[config.mk]
export PLATFORM = asap7
export DESIGN_NAME = fft_loader
export DESIGN_NICKNAME = d
export VERILOG_FILES = /design/src/rtl/fft_pkg.sv /design/src/rtl/hann_lut.sv /design/src/rtl/fft_loader.sv
export SDC_FILE = /design/constraint.sdc
export NUM_CORES = 1
export LEC_CHECK = 0
export BUFFER_PORTS_ARGS = -buffer_cell BUFx3_ASAP7_75t_R
export CAP_MARGIN = 15
export CORE_MARGIN = 1.5
export CORE_UTILIZATION = 30
export CORNER = TC
export CTS_BUF_LIST = BUFx4_ASAP7_75t_R BUFx8_ASAP7_75t_R
export CTS_CLUSTER_SIZE = 25
export DETAILED_ROUTE_END_ITERATION = 10
export PLACE_DENSITY = 0.55
export SYNTH_ARGS = -nofsm -noshare
export SYNTH_HDL_FRONTEND = slang
export SYNTH_HIERARCHICAL = 1
export SYNTH_MINIMUM_KEEP_SIZE = 0
export SYNTH_SLANG_ARGS = --single-unit
[constraint.sdc]
# times in ps, capacitances in fF
create_clock -name i_clk -period 870 [get_ports i_clk]
set_clock_uncertainty 20 [all_clocks]
set_input_delay 87 -clock i_clk [delete_from_list [all_inputs] [get_ports i_clk]]
set_output_delay 87 -clock i_clk [all_outputs]
set_load 10 [all_outputs]
[src/rtl/fft_pkg.sv]
// rtl/fft_pkg.sv - shared state encoding and bit-reversal helper for the FFT loader
package fft_pkg;

  typedef enum logic [1:0] {
    LOAD  = 2'd0,
    FLUSH = 2'd1,
    START = 2'd2,
    WAIT  = 2'd3
  } state_t;

  localparam int unsigned BITREV_MAX = 16;

  // Reverses the low n_bits of v; bits above n_bits come back as zero.
  function automatic logic [BITREV_MAX-1:0] bitrev(input logic [BITREV_MAX-1:0] v,
                                                   input int unsigned n_bits);
    logic [BITREV_MAX-1:0] r;
    r = '0;
    for (int i = 0; i < BITREV_MAX; i++) begin
      r[BITREV_MAX-1-i] = v[i];
    end
    return r >> (BITREV_MAX - n_bits);
  endfunction

endpackage

[src/rtl/hann_lut.sv]
// rtl/hann_lut.sv - registered 32-point Q1.15 Hann window ROM, one-cycle read
module hann_lut #(
  parameter int width = 16,
  parameter int N_2   = 5
) (
  input  logic             i_clk,
  input  logic [N_2-1:0]   i_adr,
  output logic [width-1:0] o_data
);

  logic [N_2-1:0]   w_fold;
  logic [width-1:0] r_data;

  // The window is symmetric about N/2, so index N-k reads the same word as k.
  assign w_fold = i_adr[N_2-1] ? (~i_adr + 1'b1) : i_adr;

  function automatic logic [15:0] half_rom(input logic [N_2-1:0] idx);
    logic [15:0] v;
    case (int'(idx))
      0:       v = 16'd0;
      1:       v = 16'd315;
      2:       v = 16'd1247;
      3:       v = 16'd2761;
      4:       v = 16'd4799;
      5:       v = 16'd7281;
      6:       v = 16'd10114;
      7:       v = 16'd13187;
      8:       v = 16'd16384;
      9:       v = 16'd19580;
      10:      v = 16'd22653;
      11:      v = 16'd25486;
      12:      v = 16'd27968;
      13:      v = 16'd30006;
      14:      v = 16'd31520;
      15:      v = 16'd32452;
      16:      v = 16'd32767;
      default: v = 16'd0;
    endcase
    return v;
  endfunction

  // Registered ROM read
  always_ff @(posedge i_clk) begin
    r_data <= width'(half_rom(w_fold));
  end

  assign o_data = r_data;

endmodule

[src/rtl/fft_loader.sv]
// rtl/fft_loader.sv - windows real samples and writes them bit-reversed into FFT RAM
module fft_loader
  import fft_pkg::*;
#(
  parameter int width = 16,
  parameter int N_2   = 5
) (
  input  logic               i_clk,
  input  logic               i_reset,
  input  logic [width-1:0]   i_sample,
  input  logic               i_sample_valid,
  output logic               o_sample_ready,
  output logic               o_load_we,
  output logic [N_2-1:0]     o_load_adr,
  output logic [2*width-1:0] o_load_wd,
  output logic               o_fft_start,
  input  logic               i_fft_done
);

  localparam logic [N_2-1:0] K_LAST = '1;

  state_t             r_state;
  logic [N_2-1:0]     r_k;
  logic               r_ready;
  logic               r_start;

  logic               r_s1_v;
  logic [width-1:0]   r_s1_sample;
  logic [N_2-1:0]     r_s1_k;
  logic               r_s2_v;
  logic [width-1:0]   r_s2_sample;
  logic [N_2-1:0]     r_s2_k;

  logic               r_we;
  logic [N_2-1:0]     r_adr;
  logic [2*width-1:0] r_wd;

  logic                    w_accept;
  logic [width-1:0]        w_hann;
  logic signed [2*width-1:0] w_prod;
  logic signed [width-1:0] w_win;
  logic signed [width-1:0] w_re;
  logic [BITREV_MAX-1:0]   w_rev_full;
  logic [N_2-1:0]          w_rev;
  logic                    w_unused_bits;

  assign w_accept = i_sample_valid && r_ready;

  // The LUT is addressed by the natural index one cycle after accept.
  hann_lut #(.width(width), .N_2(N_2)) u_hann_lut (
    .i_clk  (i_clk),
    .i_adr  (r_s1_k),
    .o_data (w_hann)
  );

  assign w_prod = $signed(r_s2_sample) * $signed(w_hann);
  assign w_win  = w_prod[2*width-2:width-1];
  assign w_re   = w_win >>> N_2;

  assign w_rev_full = bitrev(BITREV_MAX'(r_s2_k), N_2);
  assign w_rev      = w_rev_full[N_2-1:0];

  assign w_unused_bits = ^{w_prod[2*width-1], w_prod[width-2:0], w_rev_full[BITREV_MAX-1:N_2]};

  // Frame control: accept N samples, drain the pipe, pulse start, wait for the core
  always_ff @(posedge i_clk) begin
    if (i_reset) begin
      r_state <= LOAD;
      r_k     <= '0;
      r_ready <= 1'b0;
      r_start <= 1'b0;
    end else begin
      case (r_state)
        LOAD: begin
          r_ready <= 1'b1;
          r_start <= 1'b0;
          if (w_accept) begin
            r_k <= r_k + 1'b1;
            if (r_k == K_LAST) begin
              r_state <= FLUSH;
              r_ready <= 1'b0;
            end
          end
        end
        FLUSH: begin
          r_ready <= 1'b0;
          // Pipe empty while a write is on the outputs means that write is the last one.
          if (r_we && !r_s1_v && !r_s2_v) begin
            r_state <= START;
            r_start <= 1'b1;
          end
        end
        START: begin
          r_start <= 1'b0;
          r_state <= WAIT;
        end
        WAIT: begin
          if (i_fft_done) begin
            r_state <= LOAD;
            r_ready <= 1'b1;
            r_k     <= '0;
          end
        end
        default: begin
          r_state <= LOAD;
          r_ready <= 1'b0;
          r_start <= 1'b0;
        end
      endcase
    end
  end

  // Pipeline valid bits follow accepted samples through the LUT and multiply stages
  always_ff @(posedge i_clk) begin
    if (i_reset) begin
      r_s1_v <= 1'b0;
      r_s2_v <= 1'b0;
    end else begin
      r_s1_v <= w_accept;
      r_s2_v <= r_s1_v;
    end
  end

  // Sample and index ride alongside the LUT read; no reset needed on data
  always_ff @(posedge i_clk) begin
    r_s1_sample <= i_sample;
    r_s1_k      <= r_k;
    r_s2_sample <= r_s1_sample;
    r_s2_k      <= r_s1_k;
  end

  // Registered RAM write port: scaled real part, zero imaginary part
  always_ff @(posedge i_clk) begin
    if (i_reset) begin
      r_we  <= 1'b0;
      r_adr <= '0;
      r_wd  <= '0;
    end else begin
      r_we <= r_s2_v;
      if (r_s2_v) begin
        r_adr <= w_rev;
        r_wd  <= {w_re, {width{1'b0}}};
      end
    end
  end

  assign o_sample_ready = r_ready;
  assign o_load_we      = r_we;
  assign o_load_adr     = r_adr;
  assign o_load_wd      = r_wd;
  assign o_fft_start    = r_start;

endmodule

==> results.toml, run 1 <==
[hold_path]
hold_path_end = "r_s1_sample[3]"
min_from = "i_sample[3]"
hold_path_class = "primary input to flip-flop"
hold_depth = 1

[power]
p_total_mw = 0.888
ir_worst_vdd_uv = 2020
p_leak_nw = 182
clockPowerShare_pct = 10.0
powerDensity_mw_per_mm2 = 4530
power_switching_mw = 0.403
swShare_pct = 45.4
power_frac_comb_pct = 76.2
p_int_mw = 0.484
seq_power_share_pct = 13.8

[layout]
design_area_um2 = 196
final_common_cell = "INVx1"
final_cell_mix = "INVx1 (445), AND2x2 (234), FAx1 (223)"
fin_nets = 1959
instances_no_fill = 1901
post-route-util_pct = 32.8
antennaDiodeCount = 0
areaGrowthSynthToFinish_pct = 7.72
drive_gt1_share_pct = 38.4

[synthesis]
synthCells = 1642
synth_xor_area_share_pct = 11.1
dominantRegCellSynth = "DFFHQNx1"
syn_avg_cell_area_um2 = 0.111
synth_area_leaders = "FAx1 (25%), DFFHQNx1 (14%), AND2x2 (11%)"
yosys.area_share.simple_pct = 22.5
post_synth_fa_ha_maj_area_fraction_pct = 28.0
seq_area_frac_synth_pct = 13.6
synth_compound_area_share_pct = 10.0
syn_area_um2 = 182
synth_comb_area_leader = "adder cells"
yosysTopAreaCell = "FAx1"
ys_warn_count = 63
synth.distinct_cells = 42
synth_seq_cells = 85
async_flop_share_pct = 0
yosysTopAreaCellShare_pct = 25.0

[global_routing]
gr-total-overflow = 0
grt_pass1_vias = 11411
grt_start_max_net_pins = 30
track_usage_pct = 6.04
grt_pass1_wl_um = 5990

[critical_path]
crit_path_start_kind = "flip-flop"
worst_setup_path_end_kind = "flip-flop"
path_common_cell = "FAx1"
rr_startpoint = "r_s2_sample[13]"
r2r_end = "o_load_wd[20]"
required_ps = 905
crit_family = "adder cells"
ff2ff_setup_slack_ps = -22
path_class = "flip-flop to flip-flop"
cp_max_fo = 14
crit_chain = "INVx1 -> BUFx6f -> AND2x2 -> FAx1 -> BUFx3 -> XOR2x2 -> XNOR2x2 -> FAx1 -> FAx1 -> INVx1 -> FAx1 -> INVx1 -> FAx1 -> XOR2x2 -> NAND2x1 -> AO221x1 -> OR2x2 -> AO21x1 -> OR3x1 -> OAI21x1 -> BUFx3 -> AO31x2 -> XOR2x2 -> OA211x2"
critPathMaxStageDelay_ps = 78
worstPathArrival_ps = 927
crit_buf_inv = 6
reg2regPathDepth = 24
cpMaxStageDelayCell = "FAx1"

[placement]
pre_cts_ws_ps = -53.1
dp_hpwl_um = 3270
dp.cells = 1875
port_buffers = 43
gp_congestion = 0.579
dpl_cell_area_um2 = 193

[drt]
initialDrtViolationCount = 357
route.m3.wl_um = 1910
dr_total_vias = 11965
postRouteAntennaNets = 0
wl_m2_um = 1490
first_pass_iters = 4
route.detailed.drc = 0
finalWirelength_um = 3720
via_per_inst = 6.29
wl_m4_um = 268
wl_per_cell_um = 1.96

[cts]
cts_tree = "done"
numCtsBuffers = 9
ctsHoldBuffers = 0
cts.htree.levels = 3
clock_latency_ps = 58
cts_sinks = 85
clock-root-buffer = "BUFx8"
path_clk_slew_ps = 20
clock_path_buffers = 2

[sta]
worstMarginPinSlew_ps = 235
period_needed_ps = 892
setup_viol = 10
finalCritPeriodShare_pct = 103
drv_slew = 0
hold_viol = 0
timing.hold.ws_ps = 6.23
slew-limit-headroom_pct = 26.6
layout_setup_ws_ps = -22.3
rsz0062_at_grt = "true"
fin_tns_setup_ps = -141
fmax_mhz = 1120

[floorplanning]
die_y_um = 27.6
rows = 90
die_area_um2 = 764
core_area_um2 = 597
dieWidth_um = 27.6
ios = 60
start_util_pct = 30.5

[outcome]
run_status = "finished, violations left"
violations = "setup timing"

[job]
cap_violations = 0
power by group through the flow:
stage	registers, mW	clock network (mW)	logic (mW)
final	0.123	0.0886	0.677
after global placement	0.127	0	0.664
after CTS	0.123	0.0920	0.674
after global routing	0.123	0.0949	0.713
after floorplan	0.126	0	0.573
after detailed placement	0.127	0	0.668
state kept, by name, summed over array words and instances, names as in the netlist:
signal and count:
o_fft_start 1, o_load_adr 5, o_load_wd 11, o_load_we 1, o_sample_ready 1, r_k 5, r_s1_k 5, r_s1_sample 16
r_s1_v 1, r_s2_k 5, r_s2_sample 16, r_s2_v 1, r_state 2, u_hann_lut/o_data 15
worst max path at each step:
| stage | endpoint | slack, ps | from | cells after the start |
|---|---|---|---|---|
| 2_1_floorplan | o_load_wd[26] | -9 | u_hann_lut/o_data[2] | 21 |
| 3_3_place_gp | o_load_wd[20] | -50 | r_s2_sample[12] | 22 |
| 3_5_place_dp | o_load_wd[20] | -53 | r_s2_sample[12] | 22 |
| 4_1_cts | o_load_wd[20] | -39 | r_s2_sample[13] | 23 |
| 5_1_grt | o_load_wd[20] | -62 | r_s2_sample[13] | 23 |
| 6_report | o_load_wd[20] | -22 | r_s2_sample[13] | 24 |
area by class of cell:
| type | count | area [µm²] |
|---|---|---|
| fill | 2826 | 401 |
| multi-input combinational | 1012 | 130 |
| sequential | 85 | 24.8 |
| inverter | 453 | 19.9 |
| timing repair buffer | 138 | 12.7 |
| tap | 180 | 5.25 |
| clock buffer | 10 | 1.75 |
| clock inverter | 6 | 0.758 |
| tie | 17 | 0.744 |
worst register-to-register path: stages, from the launching register on:
cell      delay (ps)
DFFHQNx1          56
INVx1             16
BUFx6f            25
AND2x2            31
FAx1              58
BUFx3             25
XOR2x2            33
XNOR2x2           38
FAx1              67
FAx1              54
INVx1             22
FAx1              42
INVx1             18
FAx1              78
XOR2x2            45
NAND2x1           14
AO221x1           33
OR2x2             23
AO21x1            24
OR3x1             32
OAI21x1           23
BUFx3             29
AO31x2            22
XOR2x2            26
OA211x2           30
cell usage after synthesis (3+ instances only):
library cell / instances
BUFx3: 4
NOR2x1: 55
XNOR2x1: 5
BUFx6f: 3
AO221x1: 5
AO21x1: 45
AND4x1: 3
MAJx2: 41
INVx1: 449
BUFx2: 81
AND3x1: 44
OR3x1: 22
INVx2: 4
XOR2x2: 46
OAI21x1: 9
NAND2x1: 66
AND2x2: 234
OA21x2: 35
AO32x1: 6
AOI21x1: 13
OA211x2: 29
OR2x2: 27
OR4x1: 6
AOI211x1: 3
AO22x1: 4
FAx1: 223
XNOR2x2: 74
DFFHQNx1: 85
OA22x2: 3
cells by family after synthesis:
family,count (synthesis)
AOI/OAI and AO/OA,161
xor gates and xnor gates,125
adders and majority gates,264
buffers and inverters,543
DFF,85
other,2
and+or+nand+nor,462
metal layers:
metal	part of all wire [%]	vias to the layer above	global-route usage (%)
M1	-	4440	-
M2	40	6886	14.6
M3	51	579	12.4
M4	7.2	60	1.21
M5	1.6	0	0.963
M6	0	0	0
M7	0	-	0
timing repair:
| action | CTS | global route |
|---|---|---|
| resized for setup | 1 | 0 |
| pin swaps | 22 | 15 |
| setup endpoints to repair | 11 | 11 |
| setup buffers | 6 | 4 |
(Power assumes the default switching activity.)
==> run 2: changes to the inputs <==
==> constraint.sdc (replaced) <==
# times in ps, capacitances in fF
create_clock -name i_clk -period 870 [get_ports i_clk]
set_clock_uncertainty 20 [all_clocks]
set_input_delay 0 -clock i_clk [delete_from_list [all_inputs] [get_ports i_clk]]
set_output_delay 0 -clock i_clk [all_outputs]
set_load 10 [all_outputs]
==> run 2 against run 1 <==
Against the previous run: sequential power barely moved; non-clock buffer count rose by 91; clock power rose by 0.7%; final cell count rose by 4.8%; global-route usage rose by 0.14 points; die area did not move; the flow still finishes with violations (setup timing); sequential share of layout area fell by 0.41 points; hold slack got worse by 2.3 ps; sequential cell count did not move; critical path depth did not move; wire length rose by 2.0%.
==> results.toml, run 2 (synthesized netlist as in run 1, its figures left out) <==
[outcome]
run_status = "finished, violations left"
violations = "setup timing"

[global_routing]
grt_start_max_net_pins = 30
grt_pass1_wl_um = 6150
gr-total-overflow = 0
grt_pass1_vias = 11900
track_usage_pct = 6.18

[layout]
final_cell_mix = "INVx1 (445), AND2x2 (234), FAx1 (223)"
antennaDiodeCount = 0
multi_input_comb_area_um2 = 130
drive_gt1_share_pct = 41.5
final.fill_count = 2823
fin_nets = 2050
regArea_um2 = 24.8
areaGrowthSynthToFinish_pct = 11.4
final_common_cell = "INVx1"
post-route-util_pct = 34.0

[sta]
hold_viol = 0
rsz0062_at_grt = "true"
slew-limit-headroom_pct = 26.0
setup_viol = 11
finalCritPeriodShare_pct = 103
fin_tns_setup_ps = -185
fmax_mhz = 1120
layout_setup_ws_ps = -26.0
timing.hold.ws_ps = 3.94
drv_slew = 0
period_needed_ps = 896
worstMarginPinSlew_ps = 237

[cts]
numCtsBuffers = 9
clock_latency_ps = 60
cts.htree.levels = 3
clock-root-buffer = "BUFx8"
cts_tree = "done"
path_clk_slew_ps = 20
cts_sinks = 85
clock_path_buffers = 2

[job]
cap_violations = 0

[critical_path]
required_ps = 905
r2r_end = "o_load_wd[20]"
cp_max_fo = 14
worstPathArrival_ps = 931
ff2ff_setup_slack_ps = -26
path_class = "flip-flop to flip-flop"
reg2regPathDepth = 24
rr_startpoint = "r_s2_sample[13]"
crit_path_start_kind = "flip-flop"
worst_setup_path_end_kind = "flip-flop"

[floorplanning]
die_area_um2 = 764
rows = 90
dieWidth_um = 27.6
die_y_um = 27.6
start_util_pct = 30.5
ios = 60
core_area_um2 = 597

[drt]
route.detailed.drc = 0
postRouteAntennaNets = 0
dr_total_vias = 12404
first_pass_iters = 4
wl_per_cell_um = 1.91
initialDrtViolationCount = 354
finalWirelength_um = 3800
via_per_inst = 6.23

[placement]
dp_hpwl_um = 3270
port_buffers = 43
gp_congestion = 0.579
pre_cts_ws_ps = -53.1

[hold_path]
hold_path_class = "primary input to flip-flop"
hold_path_end = "r_s1_sample[3]"
hold_depth = 6
min_from = "i_sample[3]"

[power]
swShare_pct = 45.3
clockPowerShare_pct = 10.0
p_int_mw = 0.489
power_frac_comb_pct = 76.3
power_switching_mw = 0.406
ir_worst_vdd_uv = 2020
p_leak_nw = 188
powerDensity_mw_per_mm2 = 4420
seq_power_share_pct = 13.7
-- run 2: changes by cell type in the layout (fill, tap and decap cells not counted) --
cell and change:
BUFx2 +91
-- run 2: area by class of cell --
cell class,instances,area share (%)
sequential,85,12.2
clock inverter,6,0.374
tap,180,2.59
timing repair buffer,229,9.51
tie,17,0.367
multi-input combinational,1012,64.2
inverter,453,9.83
clock buffer,10,0.863
-- run 2: power groups by stage --
stage | sequential, mW | combinational, mW | clock [mW]
after floorplan | 0.126 | 0.573 | 0
after global placement | 0.127 | 0.664 | 0
after detailed placement | 0.127 | 0.668 | 0
after CTS | 0.123 | 0.681 | 0.0920
after global routing | 0.123 | 0.720 | 0.0949
final | 0.123 | 0.683 | 0.0892
-- run 2: metal layers --
layer / routed length, µm / share of wire (%) / track usage [%]
M5: 59 / 1.6 / 0.958
M6: 0 / 0 / 0
M7: 0 / 0 / 0
M3: 1970 / 52 / 12.9
M4: 264 / 7.0 / 1.09
M2: 1510 / 40 / 14.9
-- run 2: worst max path at each step --
stage	end	from	depth (start not counted)
after floorplan	o_load_wd[26]	u_hann_lut/o_data[2]	21
after global placement	o_load_wd[20]	r_s2_sample[12]	22
after detailed placement	o_load_wd[20]	r_s2_sample[12]	22
after CTS	o_load_wd[20]	r_s2_sample[13]	23
after global routing	o_load_wd[20]	r_s2_sample[13]	23
final	o_load_wd[20]	r_s2_sample[13]	24
-- run 2: what timing repair did --
action	CTS	global route
resized for setup	1	0
hold endpoints to repair	33	0
setup buffers	6	4
hold buffers	91	0
pin swaps	22	15
setup endpoints to repair	11	11
-- run 2: metrics by stage --
step	total power, mW	cell area [µm²]	std cells
after floorplan	0.699	183	1657
after global placement	0.791	193	1875
after detailed placement	0.795	193	1875
after CTS	0.895	202	1988
after global routing	0.937	203	1992
final	0.895	203	1992
-- run 2: worst max-delay path, cell delays in order, from the launching register on --
cell	delay [ps]
DFFHQNx1	57
INVx1	16
BUFx6f	25
AND2x2	27
FAx1	58
BUFx3	25
XOR2x2	33
XNOR2x2	38
FAx1	70
FAx1	56
INVx1	22
FAx1	42
INVx1	18
FAx1	77
XOR2x2	44
NAND2x1	13
AO221x1	33
OR2x2	23
AO21x1	24
OR3x1	32
OAI21x1	23
BUFx3	28
AO31x2	22
XOR2x2	26
OA211x2	30
==> run 3: changes to the inputs <==
Settings changed: PLACE_DENSITY 0.55 to 0.53.
Clock period 870 ps to 900 ps, I/O delays scaled along.
==> run 3 against run 2 <==
Against the previous run: the flow now finishes without violations; global-route usage rose by 0.20 points; clock power rose by 4.4%; first-iteration DRC count rose by 12%; non-clock buffer count fell by 2; via count rose by 0.19%; hold slack improved by 0.13 ps; sequential power fell by 4%; largest cell class unchanged.
==> results.toml, run 3 (synthesized netlist as in run 1, its figures left out) <==
[critical_path]
path_common_cell = "FAx1"
required_ps = 938
cp_max_fo = 7
critPathCapture = "o_load_wd[20]"
cpMaxStageDelayCell = "FAx1"
ff2ff_setup_slack_ps = 26
r2r_end = "o_load_wd[20]"
critPathMaxStageDelay_ps = 84
crit_chain = "INVx1 -> AND2x2 -> FAx1 -> XOR2x2 -> XNOR2x2 -> FAx1 -> FAx1 -> INVx1 -> FAx1 -> INVx1 -> FAx1 -> XOR2x2 -> NAND2x1 -> AO221x1 -> OR2x2 -> AO21x1 -> OR3x1 -> OAI21x1 -> BUFx3 -> AO31x2 -> XOR2x2 -> OA211x2"
reg2regPathDepth = 22
rr_startpoint = "u_hann_lut/o_data[6]"
worstPathArrival_ps = 912
crit_start = "u_hann_lut/o_data[6]"
path_class = "flip-flop to flip-flop"
crit_path_start_kind = "flip-flop"
worst_setup_path_end_kind = "flip-flop"

[layout]
antennaDiodeCount = 0
final_common_cell = "INVx1"
areaGrowthSynthToFinish_pct = 11.4
multi_input_comb_area_um2 = 130
regArea_um2 = 24.8
drive_gt1_share_pct = 41.9
design_area_um2 = 203
final.fill_count = 2850
final_cell_mix = "INVx1 (437), AND2x2 (232), FAx1 (223)"
fin_nets = 2048

[floorplanning]
die_y_um = 27.6
core_area_um2 = 597
die_area_um2 = 764
ios = 60
dieWidth_um = 27.6
start_util_pct = 30.5
rows = 90

[drt]
first_pass_iters = 4
wl_m4_um = 249
wl_m2_um = 1530
route.m3.wl_um = 2030
wl_per_cell_um = 1.96
dr_total_vias = 12428
via_per_inst = 6.25
postRouteAntennaNets = 0
initialDrtViolationCount = 397
route.detailed.drc = 0
finalWirelength_um = 3910

[sta]
drv_slew = 0
rsz0062_at_grt = "true"
setup_viol = 0
hold_viol = 0
period_needed_ps = 874
finalCritPeriodShare_pct = 97.1
worstMarginPinSlew_ps = 231
slew-limit-headroom_pct = 27.7
fmax_mhz = 1140

[power]
swShare_pct = 45.7
p_total_mw = 0.881
seq_power_share_pct = 13.4
p_int_mw = 0.478
p_leak_nw = 188
power_frac_comb_pct = 76.0
ir_worst_vdd_uv = 1660
clockPowerShare_pct = 10.6
power_switching_mw = 0.403
powerDensity_mw_per_mm2 = 4340

[cts]
path_clk_slew_ps = 20
cts.htree.levels = 3
numCtsBuffers = 9
clock-root-buffer = "BUFx8"
clock_path_buffers = 2
cts_sinks = 85
cts_tree = "done"
clock_latency_ps = 61

[placement]
port_buffers = 43
dp_hpwl_um = 3370
gp_congestion = 0.593
dpl_cell_area_um2 = 191

[outcome]
run_status = "finished, final reports clean"

[hold_path]
hold_path_class = "primary input to flip-flop"

[job]
cap_violations = 0

[global_routing]
grt_pass1_wl_um = 6260
grt_pass1_vias = 12009
gr-total-overflow = 0
track_usage_pct = 6.38
grt_start_max_net_pins = 30
[run 3: cell count changes in the layout (fill, tap and decap cells not counted), sizes merged]
cell / previous run / this run
BUF: 239 / 236
CKINVDC: 1 / 2
[run 3: how the worst min path moves through the flow]
stage,endpoint,cells after the start,start,slack (ps)
4_1_cts,r_s1_sample[1],6,i_sample[1],0.2
5_1_grt,o_sample_ready,5,i_fft_done,0.03
3_5_place_dp,r_s1_sample[3],1,i_sample[3],-16
6_report,r_s1_sample[1],6,i_sample[1],4
3_3_place_gp,r_s1_sample[3],1,i_sample[3],-16
2_1_floorplan,r_s1_sample[0],0,i_sample[0],-31
[run 3: repair_timing]
action / 4_1_cts / 5_1_grt
setup endpoints to repair: 3 / 11
setup buffers: 0 / 18
hold buffers: 94 / 0
pin swaps: 3 / 30
gates resized for setup: 0 / 14
hold endpoints to repair: 33 / 0
[run 3: critical path: cells and delay by family, from the launching register on]
family                     cells  cell delay [ps]
adders and majority gates      5              303
DFF                            1               52
xor gates and xnor gates       4              161
and+or+nand+nor                4              107
AOI/OAI and AO/OA              5              132
buffers and inverters          4               92
[run 3: layout make-up]
cell class | count | share of cell area [%]
tie | 17 | 0.366
multi-input combinational | 1012 | 64.2
clock buffer | 9 | 0.776
sequential | 85 | 12.2
inverter | 453 | 9.88
clock inverter | 7 | 0.596
tap | 180 | 2.59
timing repair buffer | 227 | 9.33
[run 3: stage by stage]
| stage | setup TNS [ps] | std cells | worst slack, ps | hold WS, ps | utilization [%] |
|---|---|---|---|---|---|
| global placement | 0 | 1862 | 8.68 | -15.8 | 32.0 |
| floorplan | 0 | 1657 | 5.40 | -30.6 | - |
| CTS | 0 | 1972 | 2.56 | 0.207 | 33.7 |
| global route | -17.5 | 1990 | -5.51 | 0.0298 | 34.0 |
| detailed placement | -12.5 | 1862 | -4.60 | -15.7 | 32.0 |
| finish | 0 | 1990 | 25.8 | 4.06 | 34.0 |
[run 3: power groups by stage]
stage | Combinational (mW) | Clock, mW | Sequential, mW
3_5_place_dp | 0.630 | 0 | 0.122
3_3_place_gp | 0.626 | 0 | 0.122
4_1_cts | 0.637 | 0.0953 | 0.118
5_1_grt | 0.701 | 0.0994 | 0.118
2_1_floorplan | 0.554 | 0 | 0.122
6_report | 0.670 | 0.0931 | 0.118
[run 3: routing by layer]
metal  part of all wire, %  track usage [%]  vias up
M3                      52             13.5      529
M2                      39             14.8     7204
M1                       -                -     4615
M6                       0                0        0
M5                     2.4             1.36        0
M7                       0                0        -
M4                     6.4             1.14       80
